`src/rtl/hazard_ctrl_unit_pkg.sv`:
```
// Shared types and pipeline-register indices for the hazard controller.
package hazard_pkg;

  typedef enum logic [1:0] {
    HZ_RUN,
    HZ_WAIT,
    HZ_PEND
  } hz_state_e;

  localparam int PREG_IF_ID  = 0;
  localparam int PREG_ID_EX  = 1;
  localparam int PREG_EX_MEM = 2;
  localparam int PREG_MEM_WB = 3;

endpackage

```
`src/rtl/hazard_ctrl_unit_if.sv`:
```
// Hazard-controller signal bundle: decode/branch/memory status in, pipeline controls out.
interface hazard_ctrl_unit_if #(
  parameter int NUM_PREG = 4,
  parameter int REG_AW   = 5,
  parameter int PC_W     = 32,
  parameter int CNT_W    = 16
);
  logic [REG_AW-1:0]   id_rs1_i;
  logic [REG_AW-1:0]   id_rs2_i;
  logic                id_use_rs1_i;
  logic                id_use_rs2_i;
  logic [REG_AW-1:0]   ex_rd_i;
  logic                ex_mem_rd_i;
  logic                redirect_i;
  logic [PC_W-1:0]     redirect_tgt_i;
  logic                im_wait_i;
  logic                dm_wait_i;
  logic                pc_stall_o;
  logic                pc_redirect_o;
  logic [PC_W-1:0]     pc_tgt_o;
  logic [NUM_PREG-1:0] stall_o;
  logic [NUM_PREG-1:0] flush_o;
  logic                timeout_o;
  logic [CNT_W-1:0]    stall_cnt_o;
  logic [CNT_W-1:0]    flush_cnt_o;

  modport master (
    output id_rs1_i, id_rs2_i, id_use_rs1_i, id_use_rs2_i, ex_rd_i, ex_mem_rd_i,
           redirect_i, redirect_tgt_i, im_wait_i, dm_wait_i,
    input  pc_stall_o, pc_redirect_o, pc_tgt_o, stall_o, flush_o, timeout_o,
           stall_cnt_o, flush_cnt_o
  );

  modport slave (
    input  id_rs1_i, id_rs2_i, id_use_rs1_i, id_use_rs2_i, ex_rd_i, ex_mem_rd_i,
           redirect_i, redirect_tgt_i, im_wait_i, dm_wait_i,
    output pc_stall_o, pc_redirect_o, pc_tgt_o, stall_o, flush_o, timeout_o,
           stall_cnt_o, flush_cnt_o
  );
endinterface

```
`src/rtl/hazard_ctrl_unit_sat_counter.sv`:
```
// Saturating up-counter with synchronous clear; holds at all ones instead of wrapping.
module sat_counter #(
  parameter int W = 16
) (
  input  logic         clk,
  input  logic         rst_n,
  input  logic         clr,
  input  logic         inc,
  output logic [W-1:0] cnt_o
);
  logic [W-1:0] cnt_q, cnt_d;

  always_comb begin
    cnt_d = cnt_q;
    if (clr) begin
      cnt_d = '0;
    end else if (inc && (cnt_q != '1)) begin
      cnt_d = cnt_q + 1'b1;
    end
  end

  always_ff @(posedge clk or negedge rst_n) begin
    if (!rst_n) begin
      cnt_q <= '0;
    end else begin
      cnt_q <= cnt_d;
    end
  end

  assign cnt_o = cnt_q;
endmodule

```
`src/rtl/hazard_ctrl_unit.sv`:
```
// Pipeline hazard controller: load-use bubbles, memory-wait freeze, deferred redirects,
// wait watchdog and saturating stall/flush counters.
module hazard_ctrl_unit
  import hazard_pkg::*;
#(
  parameter int NUM_PREG = 4,
  parameter int REG_AW   = 5,
  parameter int PC_W     = 32,
  parameter int CNT_W    = 16,
  parameter int TIMEOUT  = 255
) (
  input logic               clk,
  input logic               rst_n,
  hazard_ctrl_unit_if.slave hz
);
  localparam int                WAIT_W   = $clog2(TIMEOUT + 1);
  localparam logic [REG_AW-1:0] REG_ZERO = '0;

  hz_state_e           state_q, state_d;
  logic [PC_W-1:0]     pend_tgt_q, pend_tgt_d;
  logic                timeout_q, timeout_d;
  logic [WAIT_W-1:0]   wait_cnt;

  logic                mem_busy, load_use, run_rules;
  logic                pc_stall, pc_redirect;
  logic [PC_W-1:0]     pc_tgt;
  logic [NUM_PREG-1:0] stall, flush;

  assign mem_busy = hz.im_wait_i | hz.dm_wait_i;
  assign load_use = hz.ex_mem_rd_i & (hz.ex_rd_i != REG_ZERO) &
                    ((hz.id_use_rs1_i & (hz.id_rs1_i == hz.ex_rd_i)) |
                     (hz.id_use_rs2_i & (hz.id_rs2_i == hz.ex_rd_i)));

  always_comb begin
    state_d     = state_q;
    pend_tgt_d  = pend_tgt_q;
    pc_stall    = 1'b0;
    pc_redirect = 1'b0;
    pc_tgt      = hz.redirect_tgt_i;
    stall       = '0;
    flush       = '0;
    run_rules   = 1'b0;

    // WAIT shares the RUN rules: still busy keeps the freeze, not busy falls straight through.
    case (state_q)
      HZ_RUN, HZ_WAIT: run_rules = 1'b1;
      HZ_PEND: begin
        pc_tgt = pend_tgt_q;
        if (mem_busy) begin
          pc_stall = 1'b1;
          stall    = '1;
        end else begin
          pc_redirect       = 1'b1;
          flush[PREG_IF_ID] = 1'b1;
          flush[PREG_ID_EX] = 1'b1;
          state_d           = HZ_RUN;
        end
      end
      default: state_d = HZ_RUN;
    endcase

    if (run_rules) begin
      state_d = HZ_RUN;
      if (mem_busy) begin
        pc_stall = 1'b1;
        stall    = '1;
        state_d  = HZ_WAIT;
        if (hz.redirect_i) begin
          pend_tgt_d = hz.redirect_tgt_i;
          state_d    = HZ_PEND;
        end
      end else if (hz.redirect_i) begin
        pc_redirect       = 1'b1;
        flush[PREG_IF_ID] = 1'b1;
        flush[PREG_ID_EX] = 1'b1;
      end else if (load_use) begin
        pc_stall          = 1'b1;
        stall[PREG_IF_ID] = 1'b1;
        flush[PREG_ID_EX] = 1'b1;
      end
    end
  end

  always_comb begin
    timeout_d = timeout_q;
    if (mem_busy && (wait_cnt == WAIT_W'(TIMEOUT - 1))) begin
      timeout_d = 1'b1;
    end
  end

  always_ff @(posedge clk or negedge rst_n) begin
    if (!rst_n) begin
      state_q    <= HZ_RUN;
      pend_tgt_q <= '0;
      timeout_q  <= 1'b0;
    end else begin
      state_q    <= state_d;
      pend_tgt_q <= pend_tgt_d;
      timeout_q  <= timeout_d;
    end
  end

  // Combinational controls are forced quiet while reset is asserted.
  assign hz.pc_stall_o    = rst_n & pc_stall;
  assign hz.pc_redirect_o = rst_n & pc_redirect;
  assign hz.pc_tgt_o      = rst_n ? pc_tgt : '0;
  assign hz.stall_o       = rst_n ? stall : '0;
  assign hz.flush_o       = rst_n ? flush : '0;
  assign hz.timeout_o     = timeout_q;

  sat_counter #(.W(WAIT_W)) u_wait_cnt (
    .clk   (clk),
    .rst_n (rst_n),
    .clr   (!mem_busy),
    .inc   (mem_busy),
    .cnt_o (wait_cnt)
  );

  sat_counter #(.W(CNT_W)) u_stall_cnt (
    .clk   (clk),
    .rst_n (rst_n),
    .clr   (1'b0),
    .inc   (hz.pc_stall_o),
    .cnt_o (hz.stall_cnt_o)
  );

  sat_counter #(.W(CNT_W)) u_flush_cnt (
    .clk   (clk),
    .rst_n (rst_n),
    .clr   (1'b0),
    .inc   (hz.pc_redirect_o),
    .cnt_o (hz.flush_cnt_o)
  );
endmodule

```
`src/flat_wrapper.sv`:
```
// flat-port wrapper written by rule: the top's interface ports become plain ports
module hazard_ctrl_unit_flat import hazard_pkg::*;
#(
  parameter int NUM_PREG = 4,
  parameter int REG_AW   = 5,
  parameter int PC_W     = 32,
  parameter int CNT_W    = 16,
  parameter int TIMEOUT  = 255
)
  (clk, rst_n, hz_id_rs1_i, hz_id_rs2_i, hz_id_use_rs1_i, hz_id_use_rs2_i, hz_ex_rd_i, hz_ex_mem_rd_i, hz_redirect_i, hz_redirect_tgt_i, hz_im_wait_i, hz_dm_wait_i, hz_pc_stall_o, hz_pc_redirect_o, hz_pc_tgt_o, hz_stall_o, hz_flush_o, hz_timeout_o, hz_stall_cnt_o, hz_flush_cnt_o);
  hazard_ctrl_unit_if #(.NUM_PREG(NUM_PREG), .REG_AW(REG_AW), .PC_W(PC_W), .CNT_W(CNT_W)) hz_i ();
  input logic clk;
  input logic rst_n;
  input wire logic [$bits(hz_i.id_rs1_i)-1:0] hz_id_rs1_i;
  input wire logic [$bits(hz_i.id_rs2_i)-1:0] hz_id_rs2_i;
  input wire logic [$bits(hz_i.id_use_rs1_i)-1:0] hz_id_use_rs1_i;
  input wire logic [$bits(hz_i.id_use_rs2_i)-1:0] hz_id_use_rs2_i;
  input wire logic [$bits(hz_i.ex_rd_i)-1:0] hz_ex_rd_i;
  input wire logic [$bits(hz_i.ex_mem_rd_i)-1:0] hz_ex_mem_rd_i;
  input wire logic [$bits(hz_i.redirect_i)-1:0] hz_redirect_i;
  input wire logic [$bits(hz_i.redirect_tgt_i)-1:0] hz_redirect_tgt_i;
  input wire logic [$bits(hz_i.im_wait_i)-1:0] hz_im_wait_i;
  input wire logic [$bits(hz_i.dm_wait_i)-1:0] hz_dm_wait_i;
  output wire logic [$bits(hz_i.pc_stall_o)-1:0] hz_pc_stall_o;
  output wire logic [$bits(hz_i.pc_redirect_o)-1:0] hz_pc_redirect_o;
  output wire logic [$bits(hz_i.pc_tgt_o)-1:0] hz_pc_tgt_o;
  output wire logic [$bits(hz_i.stall_o)-1:0] hz_stall_o;
  output wire logic [$bits(hz_i.flush_o)-1:0] hz_flush_o;
  output wire logic [$bits(hz_i.timeout_o)-1:0] hz_timeout_o;
  output wire logic [$bits(hz_i.stall_cnt_o)-1:0] hz_stall_cnt_o;
  output wire logic [$bits(hz_i.flush_cnt_o)-1:0] hz_flush_cnt_o;
  assign hz_i.id_rs1_i = hz_id_rs1_i;
  assign hz_i.id_rs2_i = hz_id_rs2_i;
  assign hz_i.id_use_rs1_i = hz_id_use_rs1_i;
  assign hz_i.id_use_rs2_i = hz_id_use_rs2_i;
  assign hz_i.ex_rd_i = hz_ex_rd_i;
  assign hz_i.ex_mem_rd_i = hz_ex_mem_rd_i;
  assign hz_i.redirect_i = hz_redirect_i;
  assign hz_i.redirect_tgt_i = hz_redirect_tgt_i;
  assign hz_i.im_wait_i = hz_im_wait_i;
  assign hz_i.dm_wait_i = hz_dm_wait_i;
  assign hz_pc_stall_o = hz_i.pc_stall_o;
  assign hz_pc_redirect_o = hz_i.pc_redirect_o;
  assign hz_pc_tgt_o = hz_i.pc_tgt_o;
  assign hz_stall_o = hz_i.stall_o;
  assign hz_flush_o = hz_i.flush_o;
  assign hz_timeout_o = hz_i.timeout_o;
  assign hz_stall_cnt_o = hz_i.stall_cnt_o;
  assign hz_flush_cnt_o = hz_i.flush_cnt_o;
  hazard_ctrl_unit #(.NUM_PREG(NUM_PREG), .REG_AW(REG_AW), .PC_W(PC_W), .CNT_W(CNT_W), .TIMEOUT(TIMEOUT)) u_core (.clk(clk), .rst_n(rst_n), .hz(hz_i));
endmodule
```
`config.mk`:
```
export PLATFORM = ihp-sg13g2
export DESIGN_NAME = hazard_ctrl_unit_flat
export DESIGN_NICKNAME = d
export VERILOG_FILES = /design/src/rtl/hazard_ctrl_unit_pkg.sv /design/src/rtl/hazard_ctrl_unit_if.sv /design/src/rtl/hazard_ctrl_unit_sat_counter.sv /design/src/rtl/hazard_ctrl_unit.sv /design/src/flat_wrapper.sv
export SDC_FILE = /design/constraint.sdc
export NUM_CORES = 1
export LEC_CHECK = 0
export ABC_CLOCK_PERIOD_IN_PS = 1200
export BUFFER_PORTS_ARGS = -buffer_cell sg13g2_buf_2
export CELL_PAD_IN_SITES_DETAIL_PLACEMENT = 1
export CELL_PAD_IN_SITES_GLOBAL_PLACEMENT = 2
export CORE_ASPECT_RATIO = 0.7
export CORE_UTILIZATION = 32
export CTS_BUF_LIST = sg13g2_buf_4 sg13g2_buf_8
export CTS_CLUSTER_SIZE = 4
export DETAILED_ROUTE_END_ITERATION = 16
export HOLD_SLACK_MARGIN = 0.08
export PLACE_DENSITY = 0.83
export SLEW_MARGIN = 30
export SYNTH_ARGS = -nofsm -noshare
export SYNTH_HDL_FRONTEND = slang
export SYNTH_SLANG_ARGS = --single-unit
export TNS_END_PERCENT = 5
```
`constraint.sdc`:
```
create_clock -name clk -period 1.2 [get_ports clk]
set_input_delay 0.18 -clock clk [delete_from_list [all_inputs] [get_ports clk]]
set_output_delay 0.18 -clock clk [all_outputs]
set_load 0.03 [all_outputs]
```
==> summary.txt, run 1 <==
Synthesis
  – FF+latch count, synth: between 70 and 80
  – Yosys warning count: 1
  – Gate Count Post-Synth: between 300 and 400
  – Sequential cell area fraction in the yosys report: a little over half
  – Count of cell types in the netlist: 27
  – Avg Cell Area, Syn: between 15 and 20 µm²
  – Synthesized area: between 7000 and 8000 µm²

Global routing
  – Vias in the first global route: between 3k and 4k
  – Largest net degree at the start of global routing: 17
  – First-pass GRT wire length: around 26 mm
  – Initial antenna violation count: 0
  – GRT Util Overall: between 6 and 7%
  – Grt ovf: 0

Placement
  – Post-DP HPWL: between 10 and 15 mm
  – Place WS: -287.8 ps
  – Placed cell area: roughly 8600 µm²
  – Gp weighted congestion: between 0.5 and 0.6
  – Port bufs: 127

Clock tree
  – Clk pin slew, worst setup/hold paths: ~30 ps
  – CTS tree: done
  – Worst-Skew Late Latency: around 230 ps
  – Clk buf depth: 2
  – CTS Root Buffer Type: buf_8
  – # hold bufs at CTS: 0
  – Clock sink total: 75
  – Htree depth: 4
  – CTS buffer count: 17

Setup path
  – CP arrival: about 1400 ps
  – FF-to-FF End: u_core.u_stall_cnt.cnt_o[7]$_DFFE_PN0P_
  – Worst EP required: around 1300 ps
  – Crit Path Class: reg2reg
  – FF-to-FF path depth: 7
  – Worst-path maximum fanout: 8
  – R2R setup slack: -90 ps
  – FF-to-FF Start: u_core.u_stall_cnt.cnt_o[0]$_DFFE_PN0P_
  – Setup crit end kind: flip-flop
  – Startpoint Class: flip-flop

Timing
  – Fmax: roughly 780 MHz
  – Fin crit share: 107.4%
  – Max-slew violations: 0
  – Min cycle time layout: 1288 ps
  – Max-fanout violation count: 1
  – RSZ-0062 raised after global routing: true
  – Setup Skew: ~4.2 ps
  – Worst slew margin: 90.71%
  – Setup ws final: -88.26 ps
  – Slew @ Worst Pin: between 200 and 250 ps
  – Final Hold Viols: 0
  – Setup violators final: 48

Die
  – Core area: 21310 µm²
  – Die area: 33650 µm²
  – Die span in x: roughly 210 µm
  – Rows: 32
  – Die height: between 150 and 200 µm
  – Initial Utilization: between 30% and 40%
  – Ports: between 100 and 150
  – Tap cells: 0

Hold path
  – Min-Delay Path Depth: 2
  – WHS Endpoint: u_core.pend_tgt_q[31]$_DFFE_PN0P_
  – Hold path start: hz_redirect_tgt_i[31]
  – Worst min path class: in2reg

Power
  – Switching pwr: between 1.5 and 2 mW
  – Sw Share: approximately 22%
  – Pwr per Cell Area: around 800 nW/µm²
  – Clk network pwr share: between 20% and 30%
  – Worst vdd rail ir drop: between 7 and 8 mV
  – Lkg Pwr: ~750 nW
  – Comb pwr share: between 20 and 25%
  – Seq pwr share: 53.0%
  – Cell Int Power: slightly above 6 mW

Run status
  – Status: finished with violations
  – Failing checks: fanout limit, setup timing

Detailed routing
  – DRT Pass-1 Iters: 4
  – Final ANT Viol Nets: 0
  – DR iter-0 viols: 95
  – WL final: 16.64 mm
  – Drt via density: roughly 5.6
  – Routed length per instance: ~29 µm
  – DR vias: between 3k and 4k
  – Remaining routing DRC violations: 0

Final layout
  – # nets final: between 600 and 700
  – Utilization after layout: 46.51%
  – Final non-filler cell area: 9910 µm²
  – Share of layout cells above drive strength 1: between 30% and 40%
  – Most frequent cells in the layout: 106 x buf_2, 67 x dfrbpq_1, 66 x mux2_1, 60 x buf_8, 52 x buf_1
  – N_diodes: 0
  – Area Growth Syn to Fin: 41.43%
  – Commonest non-fill, non-tap cell in the layout: buf_2
  – Filler instances: ~1.4k

Run
  – Max-cap violations: 0
metrics by stage:
stage	total power [mW]	hold slack, ps	TNS, ps	cells
after detailed placement	5.917	283.2	-4569	533
after global placement	5.852	281.1	-3353	533
final	7.991	147.4	-1756	572
after global routing	8.337	124.5	-5967	572
after floorplan	5.243	272.2	-3446	354
after CTS	8.019	135.9	-2973	569
synthesized netlist by cell type:
master	instances	share of area, %
nor2b_1	4	0.52
or2_1	1	0.13
and2_2	1	0.16
and2_1	46	6.0
nand2b_1	7	0.91
buf_2	3	0.39
nand2_1	10	1.0
and4_1	3	0.62
buf_4	1	0.21
dfrbpq_1	75	52
buf_1	19	2.0
nor2_1	12	1.2
o21ai_1	3	0.39
or4_1	2	0.41
nand4_1	13	2.0
buf_8	1	0.34
nor4_1	3	0.47
a21oi_1	9	1.2
nand3_1	17	2.2
inv_1	6	0.47
nor3_1	5	0.65
and3_1	5	0.91
a22oi_1	1	0.15
xor2_1	11	2.3
mux2_1	66	17
xnor2_1	28	5.8
tielo	1	0.10
power groups by stage:
| stage | Sequential [mW] | Combinational [mW] | Clock (mW) |
|---|---|---|---|
| floorplan | 4.40 | 0.840 | 0 |
| global placement | 4.24 | 1.61 | 0 |
| detailed placement | 4.26 | 1.65 | 0 |
| CTS | 4.23 | 1.95 | 1.83 |
| global route | 4.28 | 2.11 | 1.95 |
| finish | 4.24 | 1.96 | 1.79 |
final cells by class:
type                    instances  area (µm²)  area share [%]
tie cells                       2       14.52          0.1465
clock buffers                  17       401.0           4.046
repair buffers                211        2560           25.83
multi-input cells             247        3137           31.66
flip-flops and latches         75        3689           37.22
inverters                       6       32.66          0.3295
clock inverters                14       76.20          0.7689
per-layer routing:
layer | track usage (%) | wire (µm)
Metal5 | 0 | 0
Metal4 | 0 | 100
Metal3 | 10.49 | 6978
Metal2 | 17.40 | 9557
timing repair:
action | in CTS | in global routing
gates resized for setup | 92 | 16
setup endpoints to repair | 49 | 70
pin swaps | 17 | 10
hold endpoints to repair | 0 | 0
setup buffers | 5 | 3
worst max path at each step:
stage	startpoint	endpoint	depth (start not counted)	slack (ps)
after detailed placement	hz_ex_rd_i[1]	u_core.u_stall_cnt.cnt_o[3]$_DFFE_PN0P_	9	-290
after global placement	hz_ex_rd_i[1]	u_core.u_stall_cnt.cnt_o[14]$_DFFE_PN0P_	9	-190
after CTS	u_core.state_q[1]$_DFFE_PN0P_	hz_pc_tgt_o[9]	6	-100
final	u_core.u_stall_cnt.cnt_o[0]$_DFFE_PN0P_	u_core.u_stall_cnt.cnt_o[7]$_DFFE_PN0P_	7	-90
after global routing	u_core.u_stall_cnt.cnt_o[0]$_DFFE_PN0P_	u_core.u_stall_cnt.cnt_o[7]$_DFFE_PN0P_	7	-170
after floorplan	u_core.u_stall_cnt.cnt_o[1]$_DFFE_PN0P_	u_core.u_stall_cnt.cnt_o[10]$_DFFE_PN0P_	8	-160
state kept, by name, summed over array words and instances (netlist names):
signal and flops:
u_core.u_stall_cnt.cnt_o 16, u_core.u_flush_cnt.cnt_o 16, u_core.u_wait_cnt.cnt_o 8, u_core.pend_tgt_q 32, u_core.hz.timeout_o 1, u_core.state_q 2
cells by family (layout without fill, tap and decap cells):
group / count (synthesis) / in the layout / synth area share [%]
buffers and inverters: 30 / 248 / 3.366
xor gates and xnor gates: 39 / 39 / 8.079
AOI/OAI and AO/OA: 13 / 13 / 1.708
DFF: 75 / 75 / 52.43
muxes: 66 / 66 / 17.09
and+or+nand+nor: 129 / 129 / 17.22
other: 1 / 2 / 0.1036
critical path: stages, from the launching register on:
cell      delay [ps]
dfrbpq_2         190
and4_1           170
and2_2           120
and3_1           140
nand4_1          190
buf_2            180
nand4_1           70
xnor2_1          100
Power figures use the tool's default switching activity.
==> run 2: changes to the inputs <==
- CTS_CLUSTER_DIAMETER: unset -> 30
- RECOVER_POWER: unset -> 25
==> summary.txt, run 2 (synthesized netlist as in run 1, its figures left out) <==
Clock tree
  – Clk buf depth: 2
  – Clock sink total: 75
  – CTS buffer count: 17
  – Clk pin slew, worst setup/hold paths: 30 ps
  – # hold bufs at CTS: 0
  – CTS Root Buffer Type: buf_8
  – CTS tree: done
  – Worst-Skew Late Latency: between 200 and 250 ps
  – Htree depth: 4

Die
  – Die span in x: about 210 µm
  – Die area: 33650 µm²
  – Core area: 21310 µm²
  – Ports: 130
  – Tap cells: 0
  – Die height: roughly 160 µm
  – Rows: 32
  – Initial Utilization: between 30% and 40%

Power
  – Pwr per Cell Area: around 810 nW/µm²
  – Worst vdd rail ir drop: approximately 11 mV
  – Lkg Pwr: ~750 nW
  – Tot Pwr: between 7 and 8 mW

Final layout
  – Share of layout cells above drive strength 1: between 30% and 40%
  – Commonest non-fill, non-tap cell in the layout: buf_2
  – Largest register FFs: 32
  – Filler instances: 1409
  – Post-route insts no fill: 572
  – Area of the multi-input gates: between 3000 and 4000 µm²
  – Register area: 3689 µm²
  – Top reg by flops: u_core.pend_tgt_q
  – Most frequent cells in the layout: 102 x buf_2, 67 x dfrbpq_1, 66 x mux2_1, 60 x buf_8, 56 x buf_1
  – Final non-filler cell area: roughly 10000 µm²
  – # nets final: a little over 600
  – Utilization after layout: a little under half
  – N_diodes: 0
  – Area Growth Syn to Fin: 41.33%

Hold path
  – Worst min path class: in2reg

Timing
  – Fin crit share: 107.4%
  – Setup Skew: ~4.2 ps
  – Final hold slack: ~150 ps
  – Max-slew violations: 0
  – Setup violators final: 48
  – Max-fanout violation count: 1
  – Slew @ Worst Pin: between 200 and 250 ps
  – Final Hold Viols: 0
  – RSZ-0062 raised after global routing: true
  – Fmax: roughly 780 MHz
  – Worst slew margin: between 90% and 100%
  – Setup ws final: -88.25 ps
  – Min cycle time layout: ~1300 ps
  – TNS Setup: -1770 ps

Setup path
  – Worst-path maximum fanout: 8
  – Slowest stage delay, CP: around 190 ps
  – Setup crit end kind: flip-flop
  – CP cell instances: and4_1, and2_2, and3_1, nand4_1, buf_2, nand4_1, xnor2_1
  – Crit Path Class: reg2reg
  – CP max-delay cell: dfrbpq_2
  – Startpoint Class: flip-flop
  – CP most frequent cell: nand4_1
  – CP arrival: ~1400 ps
  – Worst EP required: between 1000 and 1500 ps

Run
  – Max-cap violations: 0

Global routing
  – First-pass GRT wire length: between 20 and 30 mm
  – Initial antenna violation count: 0
  – Grt ovf: 0
  – Vias in the first global route: about 3.7k
  – Largest net degree at the start of global routing: 17
  – GRT Util Overall: under 10%

Placement
  – Placed cell area: approximately 8600 µm²
  – Place WS: -287.8 ps
  – Gp weighted congestion: roughly 0.6
  – Port bufs: ~130
  – Post-DP HPWL: around 13 mm
  – Inst Count DP: between 500 and 600

Run status
  – Failing checks: fanout limit, setup timing
  – Status: finished with violations

Detailed routing
  – DR iter-0 viols: a little over 100
  – Drt via density: between 5 and 6
  – DR vias: ~3.2k
  – Routed length per instance: 29.07 µm
  – WL final: between 15 and 20 mm
  – Remaining routing DRC violations: 0
  – Final ANT Viol Nets: 0
  – DRT Pass-1 Iters: 4
run 2: timing repair:
item	CTS	global route
setup endpoints to repair	49	70
pin swaps	17	10
setup buffers	5	3
cloned	0	0
resized for setup	92	16
run 2: critical path, delay by kind of cell (launching register included):
family	cells	cell delay, ps
simple gates	5	690
buf+inv	1	180
flops	1	190
xor+xnor	1	100
run 2: path summary, 6_finish.rpt:
check | cells past startpoint | slack [ps] | endpoint | from
max in group asynchronous | 6 | 220 | u_core.u_stall_cnt.cnt_o[10]$_DFFE_PN0P_ | rst_n
min reg2reg | 1 | 290 | u_core.u_stall_cnt.cnt_o[11]$_DFFE_PN0P_ | u_core.u_stall_cnt.cnt_o[11]$_DFFE_PN0P_
max reg2reg | 7 | -90 | u_core.u_stall_cnt.cnt_o[7]$_DFFE_PN0P_ | u_core.u_stall_cnt.cnt_o[0]$_DFFE_PN0P_
min in group asynchronous | 3 | 370 | u_core.pend_tgt_q[28]$_DFFE_PN0P_ | rst_n
max | 7 | -90 | u_core.u_stall_cnt.cnt_o[7]$_DFFE_PN0P_ | u_core.u_stall_cnt.cnt_o[0]$_DFFE_PN0P_
min | 2 | 150 | u_core.pend_tgt_q[31]$_DFFE_PN0P_ | hz_redirect_tgt_i[31]
run 2: routing by layer:
metal	track usage [%]	routed length, µm
Metal5	0	0
Metal4	0	100
Metal3	10.49	7005
Metal2	17.40	9523
run 2: area by class of cell:
cell class / count / area share (%)
Timing Repair Buffer: 211 / 25.78
Sequential cell: 75 / 37.25
Tie cell: 2 / 0.1466
Inverter: 6 / 0.3298
Clock inverter: 14 / 0.7695
Clock buffer: 17 / 4.049
Multi-Input combinational cell: 247 / 31.68
run 2: power by group:
group	switching, mW	total [mW]	internal, mW
Sequential	0.181	4.24	4.06
Combinational	0.889	1.96	1.07
Clock	0.723	1.79	1.07
==> run 3: changes to the inputs <==
- CELL_PAD_IN_SITES_DETAIL_PLACEMENT: 1 -> 0
- CELL_PAD_IN_SITES_GLOBAL_PLACEMENT: 2 -> 1
- CORE_UTILIZATION: 32 -> 39
- PLACE_DENSITY: 0.83 -> 0.84
==> summary.txt, run 3 (synthesized netlist as in run 1, its figures left out) <==
Run status
  – Status: finished with violations
  – Failing checks: fanout limit, setup timing

Setup path
  – Worst EP required: approximately 1000 ps
  – CP arrival: between 1000 and 1500 ps
  – CP cell instances: nand2b_2, buf_8, buf_8, mux2_1, and2_1, buf_4
  – Slowest stage delay, CP: ~190 ps
  – CP max-delay cell: dfrbpq_2
  – Top Family by Delay on Critical Path: buffers and inverters
  – Worst-path maximum fanout: 8
  – Startpoint Class: flip-flop
  – CP most frequent cell: buf_8
  – Crit Path Class: reg2out
  – Setup crit end kind: primary output
  – Critical path buffers and inverters: 3

Final layout
  – N_diodes: 0
  – # nets final: between 600 and 700
  – Utilization after layout: ~57%
  – Commonest non-fill, non-tap cell in the layout: buf_2
  – Largest register FFs: 32
  – Filler instances: between 900 and 1k
  – Post-route insts no fill: around 570
  – Most frequent cells in the layout: 99 x buf_2, 67 x dfrbpq_1, 66 x mux2_1, 64 x buf_8, 52 x buf_1
  – Register area: 3689 µm²
  – Top reg by flops: u_core.pend_tgt_q
  – Area Growth Syn to Fin: 43.03%
  – Share of layout cells above drive strength 1: about 33%
  – Area of the multi-input gates: about 3100 µm²

Global routing
  – Largest net degree at the start of global routing: 17
  – GRT Util Overall: 7.263%
  – First-pass GRT wire length: 23.67 mm
  – Vias in the first global route: around 3.5k
  – Grt ovf: 0
  – Initial antenna violation count: 0

Die
  – Initial Utilization: between 30% and 40%
  – Rows: 29
  – Core area: 17520 µm²
  – Die area: 28720 µm²
  – Ports: between 100 and 150
  – Die height: ~150 µm
  – Die span in x: about 200 µm
  – Tap cells: 0

Placement
  – Port bufs: about 130
  – Gp weighted congestion: 0.5097
  – Place WS: -233.4 ps
  – Post-DP HPWL: between 10 and 15 mm
  – Inst Count DP: 536

Clock tree
  – Worst-Skew Late Latency: approximately 230 ps
  – CTS buffer count: 17
  – Clk buf depth: 2
  – Htree depth: 4
  – CTS tree: done
  – CTS Root Buffer Type: buf_8
  – # hold bufs at CTS: 0
  – Clock sink total: 75
  – Clk pin slew, worst setup/hold paths: roughly 30 ps

Detailed routing
  – DR vias: around 3.2k
  – DR iter-0 viols: ~140
  – Highest metal used: Metal4
  – Remaining routing DRC violations: 0
  – Metal2 wire length: ~8.9 mm
  – Routed length per instance: 26.85 µm
  – Drt via density: 5.531
  – DRT Pass-1 Iters: 4
  – WL final: ~15 mm
  – Metal3 wire len: about 6.3 mm
  – Wire length on Metal4: about 140 µm
  – Final ANT Viol Nets: 0

Timing
  – RSZ-0062 raised after global routing: true
  – Setup Skew: about 4.3 ps
  – Final Hold Viols: 0
  – Max-slew violations: 0
  – TNS Setup: -1768 ps
  – Min cycle time layout: around 1300 ps
  – Setup violators final: 40
  – Worst slew margin: about nine tenths
  – Slew @ Worst Pin: about 230 ps
  – Max-fanout violation count: 1
  – Setup ws final: -76.69 ps
  – Fin crit share: 106.4%
  – Fmax: between 700 and 800 MHz

Run
  – Max-cap violations: 0

Power
  – Pwr per Cell Area: roughly 800 nW/µm²
  – Worst vdd rail ir drop: approximately 10 mV
  – Lkg Pwr: approximately 560 nW

Hold path
  – Worst min path class: in2reg
## run 3: worst paths after layout
path	startpoint	endpoint	slack, ps	cells past startpoint
min	hz_redirect_tgt_i[25]	u_core.pend_tgt_q[25]$_DFFE_PN0P_	150	2
max in group asynchronous	rst_n	u_core.u_wait_cnt.cnt_o[3]$_DFFE_PN0P_	310	7
max reg2reg	u_core.state_q[1]$_DFFE_PN0P_	u_core.u_stall_cnt.cnt_o[10]$_DFFE_PN0P_	-20	7
max	u_core.state_q[0]$_DFFE_PN0P_	hz_pc_tgt_o[14]	-80	6
min reg2reg	u_core.u_stall_cnt.cnt_o[4]$_DFFE_PN0P_	u_core.u_stall_cnt.cnt_o[4]$_DFFE_PN0P_	290	1
min in group asynchronous	rst_n	u_core.pend_tgt_q[5]$_DFFE_PN0P_	490	4
## run 3: worst register-to-register path, stage by stage (launching register included)
cell	delay [ps]
dfrbpq_2	200
or4_1	200
o21ai_1	140
buf_8	120
buf_8	80
buf_16	70
nand4_1	140
xnor2_1	140
## run 3: layer usage
metal | up-vias | GRT usage (%)
Metal1 | 1691 | -
Metal5 | - | 0
Metal4 | 0 | 0
Metal3 | 40 | 11.17
Metal2 | 1433 | 18.83
## run 3: per-stage QoR
step | hold WS [ps] | cell area, µm² | power (mW)
4_1_cts | 132.4 | 9812 | 7.947
6_report | 148.4 | 10020 | 7.995
2_1_floorplan | 272.2 | 7025 | 5.243
5_1_grt | 120.8 | 10020 | 8.318
3_5_place_dp | 286.2 | 8705 | 5.893
3_3_place_gp | 279.3 | 8698 | 5.844
## run 3: layout make-up
cell class              count  area share [%]
flip-flops and latches     75           36.80
tie cells                   2          0.1448
clock buffers              17           4.001
inverters                   6          0.3259
repair buffers            210           26.76
multi-input cells         247           31.16
clock inverters            15          0.8146
## run 3: where the power goes
part,switching [mW],internal [mW]
combinational,0.863,1.11
sequential,0.183,4.05
clock,0.721,1.07
## run 3: what timing repair did
action                                  in CTS  in global routing
setup buffers                                2                  2
pin swaps                                   19                  7
endpoints found under the setup margin      43                 64
resized for setup                           87                 20
